===== src/rtl/boreal_ads_cfg_ctrl.sv =====
// ADS1299 bring-up sequencer: POR/reset, SDATAC, WREG table, RDATAC, then DRDY watchdog.
// Define BOREAL_CFG_VERIFY_EN to add WREG readback verification (RREG) before RDATAC.
module boreal_ads_cfg_ctrl #(
  parameter int N_REGS       = 24,
  parameter int CLK_DIV      = 8,
  parameter int BYTE_GAP     = 200,
  parameter int T_POR        = 20000,
  parameter int T_RST        = 400,
  parameter int T_SETTLE     = 2000,
  parameter int DRDY_TIMEOUT = 100000
) (
  input  logic                      clk,
  input  logic                      rst_n,
  input  logic                      cfg_start,
  output logic [$clog2(N_REGS)-1:0] tbl_addr,
  input  logic [7:0]                tbl_data,
  output logic                      sclk,
  output logic                      cs_n,
  output logic                      mosi,
  input  logic                      miso,
  input  logic                      drdy_n,
  output logic                      ads_reset_n,
  output logic                      ads_start,
  output logic                      stream_en,
  output logic                      busy,
  output logic                      cfg_done,
  output logic                      cfg_err,
  output logic [1:0]                err_code
);
  localparam int AW   = $clog2(N_REGS);
  localparam int M1   = (T_POR > T_RST) ? T_POR : T_RST;
  localparam int M2   = (M1 > T_SETTLE) ? M1 : T_SETTLE;
  localparam int TMAX = (M2 > DRDY_TIMEOUT) ? M2 : DRDY_TIMEOUT;
  localparam int TW   = $clog2(TMAX + 1);
  localparam int CMAX = (CLK_DIV > BYTE_GAP) ? CLK_DIV : BYTE_GAP;
  localparam int CW   = $clog2(CMAX + 1);

  typedef enum logic [3:0] {
    S_IDLE, S_POR, S_RSTLO, S_RSTWT, S_SDATAC, S_WREG,
`ifdef BOREAL_CFG_VERIFY_EN
    S_VERIFY,
`endif
    S_RDATAC, S_STREAM, S_FAULT
  } state_t;

  typedef enum logic [2:0] {PH_OFF, PH_LEAD, PH_BIT, PH_GAP, PH_TAIL} ph_t;

  state_t          r_state, w_nxt;
  ph_t             r_ph;
  logic [TW-1:0]   r_tmr;
  logic [CW-1:0]   r_cnt;
  logic [3:0]      r_half;
  logic [1:0]      r_byte, w_nbytes;
  logic [AW-1:0]   r_reg;
  logic [7:0]      r_tx, w_byte;
  logic            r_sclk, r_csn, r_mosi;
  logic [1:0]      r_err;
  logic            r_d1, r_d2, r_d3;
  logic            w_frame, w_fdone, w_last_reg, w_fall;
`ifdef BOREAL_CFG_VERIFY_EN
  logic [7:0]      r_rx;
  logic            w_mismatch;
  assign w_mismatch = (r_rx != tbl_data);
`else
  logic            w_unused_miso;
  assign w_unused_miso = miso;
`endif

  assign w_frame = (r_state == S_SDATAC) || (r_state == S_WREG) || (r_state == S_RDATAC)
`ifdef BOREAL_CFG_VERIFY_EN
                   || (r_state == S_VERIFY)
`endif
                   ;
  assign w_fdone    = w_frame && (r_ph == PH_TAIL) && (r_cnt == CW'(CLK_DIV - 1));
  assign w_last_reg = (r_reg == AW'(N_REGS - 1));
  assign w_fall     = r_d3 & ~r_d2;
  assign w_nbytes   = ((r_state == S_SDATAC) || (r_state == S_RDATAC)) ? 2'd1 : 2'd3;

  always_comb begin
    w_byte = 8'h00;
    case (r_state)
      S_SDATAC: w_byte = 8'h11;
      S_RDATAC: w_byte = 8'h10;
      S_WREG: begin
        if (r_byte == 2'd0)      w_byte = 8'h40 | 8'(r_reg);
        else if (r_byte == 2'd2) w_byte = tbl_data;
      end
`ifdef BOREAL_CFG_VERIFY_EN
      S_VERIFY: if (r_byte == 2'd0) w_byte = 8'h20 | 8'(r_reg);
`endif
      default: w_byte = 8'h00;
    endcase
  end

  always_ff @(posedge clk or negedge rst_n) begin
    if (!rst_n) r_state <= S_IDLE;
    else        r_state <= w_nxt;
  end

  always_comb begin
    w_nxt = r_state;
    case (r_state)
      S_IDLE:   if (cfg_start) w_nxt = S_POR;
      S_POR:    if (r_tmr == TW'(T_POR - 1)) w_nxt = S_RSTLO;
      S_RSTLO:  if (r_tmr == TW'(T_RST - 1)) w_nxt = S_RSTWT;
      S_RSTWT:  if (r_tmr == TW'(T_SETTLE - 1)) w_nxt = S_SDATAC;
      S_SDATAC: if (w_fdone) w_nxt = S_WREG;
`ifdef BOREAL_CFG_VERIFY_EN
      S_WREG:   if (w_fdone && w_last_reg) w_nxt = S_VERIFY;
      S_VERIFY: if (w_fdone) begin
        if (w_mismatch)      w_nxt = S_FAULT;
        else if (w_last_reg) w_nxt = S_RDATAC;
      end
`else
      S_WREG:   if (w_fdone && w_last_reg) w_nxt = S_RDATAC;
`endif
      S_RDATAC: if (w_fdone) w_nxt = S_STREAM;
      // A DRDY edge in the final cycle still rescues the stream.
      S_STREAM: if (!w_fall && r_tmr == TW'(DRDY_TIMEOUT - 1)) w_nxt = S_FAULT;
      S_FAULT:  if (cfg_start) w_nxt = S_POR;
      default:  w_nxt = S_IDLE;
    endcase
  end

  always_comb begin
    ads_reset_n = (r_state != S_RSTLO);
    ads_start   = (r_state == S_STREAM);
    stream_en   = (r_state == S_STREAM);
    cfg_done    = (r_state == S_STREAM);
    cfg_err     = (r_state == S_FAULT);
    busy        = (r_state != S_IDLE) && (r_state != S_STREAM) && (r_state != S_FAULT);
  end

  assign sclk     = r_sclk;
  assign cs_n     = r_csn;
  assign mosi     = r_mosi;
  assign err_code = r_err;
  assign tbl_addr = r_reg;

  always_ff @(posedge clk or negedge rst_n) begin
    if (!rst_n) begin
      r_tmr <= '0;
      r_reg <= '0;
      r_err <= 2'd0;
      r_d1  <= 1'b1;
      r_d2  <= 1'b1;
      r_d3  <= 1'b1;
    end else begin
      {r_d3, r_d2, r_d1} <= {r_d2, r_d1, drdy_n};
      if (w_nxt != r_state || (r_state == S_STREAM && w_fall)) r_tmr <= '0;
      else if (r_tmr != TW'(TMAX))                              r_tmr <= r_tmr + 1'b1;
      if (w_nxt != r_state) r_reg <= '0;
      else if (w_fdone)     r_reg <= r_reg + 1'b1;
      if (r_state == S_FAULT && cfg_start)                   r_err <= 2'd0;
      else if (r_state == S_STREAM && w_nxt == S_FAULT)      r_err <= 2'd1;
`ifdef BOREAL_CFG_VERIFY_EN
      else if (r_state == S_VERIFY && w_nxt == S_FAULT)      r_err <= 2'd2;
`endif
    end
  end

  // Byte engine, SPI mode 1: sclk high in the first half of each bit, low in the second.
  always_ff @(posedge clk or negedge rst_n) begin
    if (!rst_n) begin
      r_ph <= PH_OFF; r_cnt <= '0; r_half <= '0; r_byte <= '0; r_tx <= '0;
      r_sclk <= 1'b0; r_csn <= 1'b1; r_mosi <= 1'b0;
`ifdef BOREAL_CFG_VERIFY_EN
      r_rx <= '0;
`endif
    end else if (!w_frame) begin
      r_ph <= PH_OFF; r_sclk <= 1'b0; r_csn <= 1'b1; r_mosi <= 1'b0;
    end else begin
      case (r_ph)
        PH_OFF: begin
          r_ph <= PH_LEAD; r_csn <= 1'b0; r_cnt <= '0; r_byte <= '0;
        end
        PH_LEAD: begin
          if (r_cnt == CW'(CLK_DIV - 1)) begin
            r_ph <= PH_BIT; r_cnt <= '0; r_half <= '0;
            r_sclk <= 1'b1; r_mosi <= w_byte[7]; r_tx <= {w_byte[6:0], 1'b0};
          end else r_cnt <= r_cnt + 1'b1;
        end
        PH_BIT: begin
          if (r_cnt == CW'(CLK_DIV - 1)) begin
            r_cnt <= '0;
            if (r_half == 4'd15) begin
              r_ph <= PH_GAP; r_byte <= r_byte + 1'b1;
            end else begin
              r_half <= r_half + 1'b1;
              if (r_sclk) begin
                r_sclk <= 1'b0;
`ifdef BOREAL_CFG_VERIFY_EN
                r_rx <= {r_rx[6:0], miso};
`endif
              end else begin
                r_sclk <= 1'b1; r_mosi <= r_tx[7]; r_tx <= {r_tx[6:0], 1'b0};
              end
            end
          end else r_cnt <= r_cnt + 1'b1;
        end
        PH_GAP: begin
          if (r_cnt == CW'(BYTE_GAP - 1)) begin
            r_cnt <= '0;
            if (r_byte == w_nbytes) r_ph <= PH_TAIL;
            else begin
              r_ph <= PH_BIT; r_half <= '0;
              r_sclk <= 1'b1; r_mosi <= w_byte[7]; r_tx <= {w_byte[6:0], 1'b0};
            end
          end else r_cnt <= r_cnt + 1'b1;
        end
        PH_TAIL: begin
          if (r_cnt == CW'(CLK_DIV - 1)) begin
            r_ph <= PH_OFF; r_csn <= 1'b1; r_mosi <= 1'b0;
          end else r_cnt <= r_cnt + 1'b1;
        end
        default: r_ph <= PH_OFF;
      endcase
    end
  end
endmodule


===== config.mk =====
export PLATFORM = ihp-sg13g2
export DESIGN_NAME = boreal_ads_cfg_ctrl
export DESIGN_NICKNAME = d
export VERILOG_FILES = /design/src/rtl/boreal_ads_cfg_ctrl.sv
export SDC_FILE = /design/constraint.sdc
export NUM_CORES = 1
export LEC_CHECK = 0
export CAP_MARGIN = 30
export CORE_ASPECT_RATIO = 0.7
export CORE_MARGIN = 18
export CORE_UTILIZATION = 30
export DETAILED_ROUTE_END_ITERATION = 12
export DONT_BUFFER_PORTS = 1
export SYNTH_ARGS = -nofsm -noshare
export SYNTH_HDL_FRONTEND = slang
export SYNTH_SLANG_ARGS = --single-unit

===== constraint.sdc =====
create_clock -name clk -period 1.42 [get_ports clk]
set_input_delay 0.142 -clock clk [delete_from_list [all_inputs] [get_ports clk]]
set_output_delay 0.142 -clock clk [all_outputs]
set_load 0.03 [all_outputs]

==> out/results.tsv, run 1 <==
stage	metric	value	unit
logic_synthesis	synthesized netlist cell count	387	
critical_path	Req. time, crit path	1600	ps
route	Via-to-Cell Ratio	6.13	
logic_synthesis	Synth cell types	39	
timing	Slew HR	0.882	
clock_tree	cts bufs inserted	17	
die	die height	155	µm
route	Post-Route WL	12100	µm
placement	Placer Congestion	0.482	
clock_tree	CTS tree	built	
timing	Setup Viol. Count Final	0	
timing	setup tns final	0	ps
route	total number of vias	2937	
critical_path	CP endpoint kind	flip-flop	
clock_tree	clock latency on the worst-skew pair	300	ps
layout	ant diodes	0	
critical_path	crit-path max cell delay	210	ps
layout	Final #Nets	487	
critical_path	critical path type	reg -> reg	
die	core area	19900	µm²
logic_synthesis	YS warnings	1	
route	DRC	0	
status	status	finished, violations left	
power	maximum VDD drop	0.0278	V
global_routing	initial antenna violation count	0	
route	wire length per cell	25.3	µm
route	TritonRoute pass-1 iters	4	
placement	placed cells	425	
critical_path	cell breakdown of the critical path	nor2b_2 > nand2_2 > mux2_2 > a21o_2 > nand3_1 > buf_2 > mux2_1	
logic_synthesis	syn_area_per_cell	15.8	µm²
die	Die W	207	µm
timing	max-fanout violation count	1	
clock_tree	clk sink count	57	
critical_path	crit path DAT	1530	ps
critical_path	CP Max Fanout	7	
die	n_taps	0	
timing	RSZ-0062 raised after global routing	true	
critical_path	Critical path buffers and inverters	1	
logic_synthesis	ys flop type	dfrbpq_1	
global_routing	Tot GR Track Use	0.0517	
global_routing	vias in the first global route	3130	
timing	Hold Vio Cnt, Final	0	
timing	Worst Skew	7.40	ps
hold_path	Hold WC Path Type	in -> reg	
placement	HPWL after DPL	8420	µm
logic_synthesis	sequential cell area fraction in the yosys report	0.457	
timing	Tmin final	1350	ps
clock_tree	clk slew on worst S/H paths	30	ps
placement	IO Port Bufs	0	
route	Final ANT Viol Nets	0	
status	failing checks	fanout limit	
logic_synthesis	Syn Nets	400	
layout	layout cell share with drive strength beyond 1	0.117	
critical_path	CP top delay family	multiplexers	
die	# rows	31	
timing	Slew @ Worst Pin	297	ps
die	I/O Pins	29	
critical_path	Slowest cell on crit path	nor2b_2	
power	Tot Pwr	4.53	mW
clock_tree	clock root cell	buf_8	
layout	most frequent cells in the layout	buf_1 (68), dfrbpq_1 (57), nor2_1 (49)	
global_routing	largest net degree at the start of global routing	17	
logic_synthesis	post-synthesis instance area	6110	µm²
global_routing	first-pass GRT wire length	18900	µm
timing	Hold Slack	40.2	ps
timing	Slew Limit Fails	0	
timing	part of the cycle the worst path needs	0.953	
logic_synthesis	register bit total from synthesis	57	
timing	Fmax	739	MHz
layout	final core occ	0.376	
power	power density cells	606	nW/µm²
die	Die Footprint	32100	µm²
layout	Non-Filler Instances	479	
run	MaxCap Viol Count	0	
critical_path	Worst setup SP type	flip-flop	
route	1st-iter DRT viols	103	
layout	Syn-to-layout area delta	22.6	%
die	initial core utilization	0.307	
clock_tree	Max Root-Sink Buffers	2	
clock_tree	htree depth	4	
layout	most common cell after layout, fill and taps aside	buf_1	
global_routing	global route overflow	0	
power	Pleak	825	nW
## registers in the layout, indices dropped and copies added (netlist names)
name      cells
cs_n          1
err_code      1
mosi          1
r_byte        2
r_cnt         8
r_d1          1
r_d2          1
r_d3          1
r_half        4
r_ph          3
r_state       4
r_tmr        17
r_tx          7
sclk          1
tbl_addr      5
## worst reg2reg max path: cells and delay by family, from the launching register on
kind / cells / stage delay (ps)
muxes: 2 / 370
and+or+nand+nor: 3 / 350
DFF: 1 / 200
AOI/OAI and AO/OA: 1 / 180
buffers and inverters: 1 / 140
## area by class of cell
cell class	count	area [µm²]
Fill cell	1233	12400
Multi-Input combinational cell	294	3070
Sequential cell	57	2790
Clock buffer	17	749
Timing Repair Buffer	83	719
Inverter	20	109
Clock inverter	7	38.1
Tie cell	1	7.26
## what timing repair did
action,4_1_cts,5_1_grt
setup buffers,2,15
hold buffers,6,0
pin swaps,1,6
endpoints found under the hold margin,15,0
setup endpoints to repair,10,41
resized for setup,3,6
## power breakdown
part           switching [mW]  internal, mW
clock network           0.641          1.70
registers            0.000553          2.15
logic                  0.0310        0.0135
## metal layers
| metal | vias up | GRT usage | wire, µm |
|---|---|---|---|
| Metal4 | 0 | 0.000980 | 169 |
| Metal1 | 1565 | - | - |
| Metal2 | 1328 | 0.108 | 5470 |
| Metal3 | 44 | 0.0983 | 6490 |
| Metal5 | - | 0 | 0 |
## through the flow
step,setup slack (ps),instance area (µm²)
6_report,66.0,7490
3_3_place_gp,40.8,6370
5_1_grt,-27.4,7490
2_1_floorplan,157,6110
3_5_place_dp,3.43,6370
4_1_cts,0.325,7290
## path summary, 6_finish.rpt
kind / from / end / slack, ps / cells past startpoint
max reg2reg: r_state[2] / r_tx[1] / 70 / 7
max in group asynchronous: rst_n / r_tmr[7] / 330 / 3
min in group asynchronous: rst_n / tbl_addr[3] / 420 / 1
min: cfg_start / r_state[3] / 40 / 2
min reg2reg: r_d1 / r_d2 / 190 / 0
max: r_state[2] / r_tx[1] / 70 / 7
## cell families after synthesis
group                  after synthesis  share of synthesized area
XOR/XNOR                            21                     0.0499
AND/OR/NAND/NOR                    202                      0.311
flip-flops                          57                      0.457
AO/OA/AOI/OAI                       56                     0.0915
multiplexers                        15                     0.0452
buffers and inverters               35                     0.0443
other                                1                    0.00119
## cell usage after synthesis, types with 7 or more instances
master | instances | area share
mux2_1 | 13 | 0.039
a21oi_1 | 7 | 0.010
o21ai_1 | 32 | 0.048
and2_1 | 10 | 0.015
buf_1 | 8 | 0.0095
inv_1 | 20 | 0.018
nand2_1 | 30 | 0.036
xnor2_1 | 8 | 0.019
nand2b_1 | 15 | 0.022
a21o_1 | 7 | 0.015
nand4_1 | 14 | 0.025
dfrbpq_1 | 57 | 0.46
nor2_2 | 7 | 0.012
nor2_1 | 49 | 0.058
a22oi_1 | 8 | 0.014
nor3_1 | 13 | 0.019
nand3_1 | 22 | 0.033
xor2_1 | 13 | 0.031
(Power assumes the default switching activity.)
==> inputs of run 2 (changes only) <==
--- a/config.mk
+++ b/config.mk
@@ -5,6 +5,7 @@
 export SDC_FILE = /design/constraint.sdc
 export NUM_CORES = 1
 export LEC_CHECK = 0
+export ABC_AREA = 1
 export CAP_MARGIN = 30
 export CORE_ASPECT_RATIO = 0.7
 export CORE_MARGIN = 18
==> run 2 against run 1 <==
The run still ends with fanout limit unresolved. Global-route usage shrank 0.090 points. Fmax shrank 0.72%. Critical path depth grew 5. Hold slack gained 16 ps. Critical endpoint is now r_tmr[6]. Highest routed layer unchanged.
==> out/results.tsv, run 2 <==
stage	metric	value	unit	change
status	status	finished, violations left		unchanged
status	failing checks	fanout limit		unchanged
timing	Worst Skew	6.62	ps	was 7.40 ps
critical_path	crit-path max cell delay	190	ps	was 210 ps
logic_synthesis	register bit total from synthesis	57		unchanged
placement	Placer Congestion	0.518		was 0.482
critical_path	Slowest cell on crit path	dfrbpq_2		was nor2b_2
power	combinational power share	0.058		was 0.010
layout	Non-Filler Instances	529		was 479
power	maximum VDD drop	0.0201	V	was 0.0278 V
logic_synthesis	synthesized netlist cell count	435		was 387
critical_path	Req. time, crit path	1590	ps	was 1600 ps
logic_synthesis	post-synth top area cell	dfrbpq_1		unchanged
layout	layout cell share with drive strength beyond 1	0.200		was 0.117
route	TritonRoute pass-1 iters	4		unchanged
route	1st-iter DRT viols	150		was 103
die	Die W	205	µm	was 207 µm
clock_tree	Max Root-Sink Buffers	2		unchanged
critical_path	critical path type	reg -> reg		unchanged
hold_path	Hold WC Path Type	in -> reg		unchanged
timing	max-fanout violation count	1		unchanged
timing	RSZ-0062 raised after global routing	true		unchanged
layout	final core occ	0.380		was 0.376
power	cell internal pwr	4.07	mW	was 3.86 mW
logic_synthesis	syn_area_per_cell	13.8	µm²	was 15.8 µm²
logic_synthesis	YS warnings	1		unchanged
route	total number of vias	2936		was 2,937
critical_path	cell mode on critical path	nand2_2		
power	switching power	0.829	mW	was 0.672 mW
layout	Syn-to-layout area delta	25.0	%	was 22.6%
die	core area	19800	µm²	was 19,900 µm²
clock_tree	clk sink count	57		unchanged
timing	setup tns final	0	ps	unchanged
timing	Slew Limit Fails	0		unchanged
layout	Final #Nets	537		was 487
global_routing	global route overflow	0		unchanged
critical_path	Critical path buffers and inverters	2		was 1
timing	Setup Viol. Count Final	0		unchanged
clock_tree	cts bufs inserted	17		unchanged
placement	pre-CTS WS	26.8	ps	was 3.43 ps
global_routing	initial antenna violation count	0		unchanged
run	MaxCap Viol Count	0		unchanged
route	DRC	0		unchanged
global_routing	Tot GR Track Use	0.0508		was 0.0517
route	Via-to-Cell Ratio	5.55		was 6.13
die	Die Footprint	31700	µm²	was 32,100 µm²
global_routing	largest net degree at the start of global routing	30		was 17
logic_synthesis	most frequent cells after synthesis	nand2_1 (87), dfrbpq_1 (57), inv_1 (55), nor2_1 (55), nand3_1 (33)		was dfrbpq_1 (57), nor2_1 (49), o21ai_1 (32)
global_routing	vias in the first global route	3126		was 3,130
die	initial core utilization	0.304		was 0.307
critical_path	crit path DAT	1530	ps	about the same
critical_path	CP endpoint kind	flip-flop		unchanged
logic_synthesis	ys flop type	dfrbpq_1		unchanged
timing	Tmin final	1360	ps	was 1350 ps
clock_tree	clock root cell	buf_8		unchanged
power	Sw Share	0.169		was 0.148
route	Post-Route WL	11400	µm	was 12,100 µm
clock_tree	clk slew on worst S/H paths	30	ps	about the same
logic_synthesis	Syn Nets	448		was 400
timing	Fmax	733	MHz	was 739 MHz
placement	HPWL after DPL	8090	µm	was 8420 µm
clock_tree	CTS tree	built		unchanged
die	die height	154	µm	was 155 µm
logic_synthesis	Synth cell types	31		was 39
route	wire length per cell	21.5	µm	was 25.3 µm
logic_synthesis	dominant cells by area after synthesis	dfrbpq_1 (46%), nand2_1 (10%), nor2_1 (6.6%), inv_1 (5.0%), nand3_1 (5.0%)		was dfrbpq_1 (46%), nor2_1 (5.8%), o21ai_1 (4.8%), mux2_1 (3.9%), nand2_1 (3.6%)
timing	Slew @ Worst Pin	291	ps	was 297 ps
clock_tree	htree depth	4		unchanged
die	n_taps	0		unchanged
global_routing	first-pass GRT wire length	18400	µm	was 18,900 µm
power	Reg power frac	0.464		was 0.474
power	Tot Pwr	4.90	mW	was 4.53 mW
die	I/O Pins	29		unchanged
timing	PnR worst setup slack	56.3	ps	was 66.0 ps
logic_synthesis	sequential cell area fraction in the yosys report	0.464		was 0.457
timing	Hold Vio Cnt, Final	0		unchanged
placement	IO Port Bufs	0		unchanged
layout	biggest regs	r_tmr x17, r_cnt x8, r_tx x7		unchanged
route	Final ANT Viol Nets	0		unchanged
power	power density cells	651	nW/µm²	was 606 nW/µm²
timing	Slew HR	0.884		was 0.882
die	# rows	31		unchanged
critical_path	CP top delay family	simple AND/OR/NAND/NOR gates		was multiplexers
layout	ant diodes	0		unchanged
logic_synthesis	Synth top area share	0.464		was 0.457
clock_tree	clock latency on the worst-skew pair	290	ps	was 300 ps
logic_synthesis	most common cell in the netlist	nand2_1		was dfrbpq_1
power	clock share of power	0.478		was 0.516
power	Pleak	812	nW	was 825 nW
logic_synthesis	post-synthesis instance area	6010	µm²	was 6110 µm²
layout	largest register by flop count	r_tmr		unchanged
placement	placed cells	474		was 425
critical_path	Worst setup SP type	flip-flop		unchanged
layout	most common cell after layout, fill and taps aside	nand2_1		was buf_1
timing	part of the cycle the worst path needs	0.960		was 0.953
layout	most frequent cells in the layout	nand2_1 (73), buf_1 (60), inv_1 (59)		was buf_1 (68), dfrbpq_1 (57), nor2_1 (49)
critical_path	cell breakdown of the critical path	nand2_2 > nor3_2 > buf_1 > nand3_1 > nand2_2 > nand2_2 > nor2_2 > nand2_2 > nand2_2 > nand3_1 > buf_4 > nor2b_1		was nor2b_2 > nand2_2 > mux2_2 > a21o_2 > nand3_1 > buf_2 > mux2_1
critical_path	CP Max Fanout	7		unchanged
layout	max reg flops	17		unchanged
-- run 2: changes by cell type after synthesis, moves of 9 or more --
cell     change
xor2_1      -11
mux2_1      -13
nor2_2      +10
nand3_1     +11
a21oi_1      +9
and2_1       -9
inv_1       +35
o21ai_1     -12
nand2_1     +57
-- run 2: worst paths after layout --
| kind | slack (ps) | depth (start not counted) | start | to |
|---|---|---|---|---|
| setup / recovery | 60 | 12 | r_tmr[1] | r_tmr[6] |
| hold / removal | 60 | 3 | tbl_data[5] | r_tx[6] |
| setup reg to reg | 60 | 12 | r_tmr[1] | r_tmr[6] |
| hold reg to reg | 190 | 0 | r_d1 | r_d2 |
| max in group asynchronous | 450 | 4 | rst_n | r_tx[6] |
| min in group asynchronous | 500 | 2 | rst_n | r_cnt[6] |
-- run 2: worst register-to-register path, delay by kind of cell, from the launching register on --
kind	cells	stage delay (ps)
DFF	1	190
buffers and inverters	2	250
and+or+nand+nor	10	800
-- run 2: repair_timing --
item / CTS / global route
gates resized for setup: 0 / 51
setup buffers: 0 / 17
hold endpoints to repair: 32 / 0
setup endpoints to repair: 0 / 43
hold buffers: 5 / 0
-- run 2: layout make-up --
class	count	area, µm²
inverters	58	330
clock buffers	17	749
clock inverters	7	38.1
multi-input cells	313	2900
tie cells	1	7.26
fillers	1253	12300
repair buffers	76	677
flip-flops and latches	57	2810
-- run 2: power groups by stage --
stage          Combinational, mW  Sequential [mW]  Clock, mW
2_1_floorplan              0.175             2.28          0
3_3_place_gp               0.211             2.28          0
3_5_place_dp               0.215             2.28          0
4_1_cts                    0.246             2.27       2.37
5_1_grt                    0.320             2.28       2.44
6_report                   0.284             2.27       2.34
-- run 2: through the flow --
step           instance area (µm²)  hold WS [ps]
2_1_floorplan                 6020           184
3_3_place_gp                  6290           185
3_5_place_dp                  6290           184
4_1_cts                       7150          46.5
5_1_grt                       7520          54.5
6_report                      7520          56.4
-- run 2: cells by family after synthesis --
kind of cell	count (synthesis)	synth area share
simple gates	254	0.360
other cells	1	0.00121
xor+xnor	13	0.0314
flops	57	0.464
compound gates	46	0.0742
buf+inv	64	0.0691
-- run 2: routing by layer --
metal / wire length, µm / vias to the layer above / global-route usage
Metal1: - / 1617 / -
Metal2: 5640 / 1291 / 0.110
Metal3: 5630 / 28 / 0.0942
Metal4: 112 / 0 / 0
Metal5: 0 / - / 0
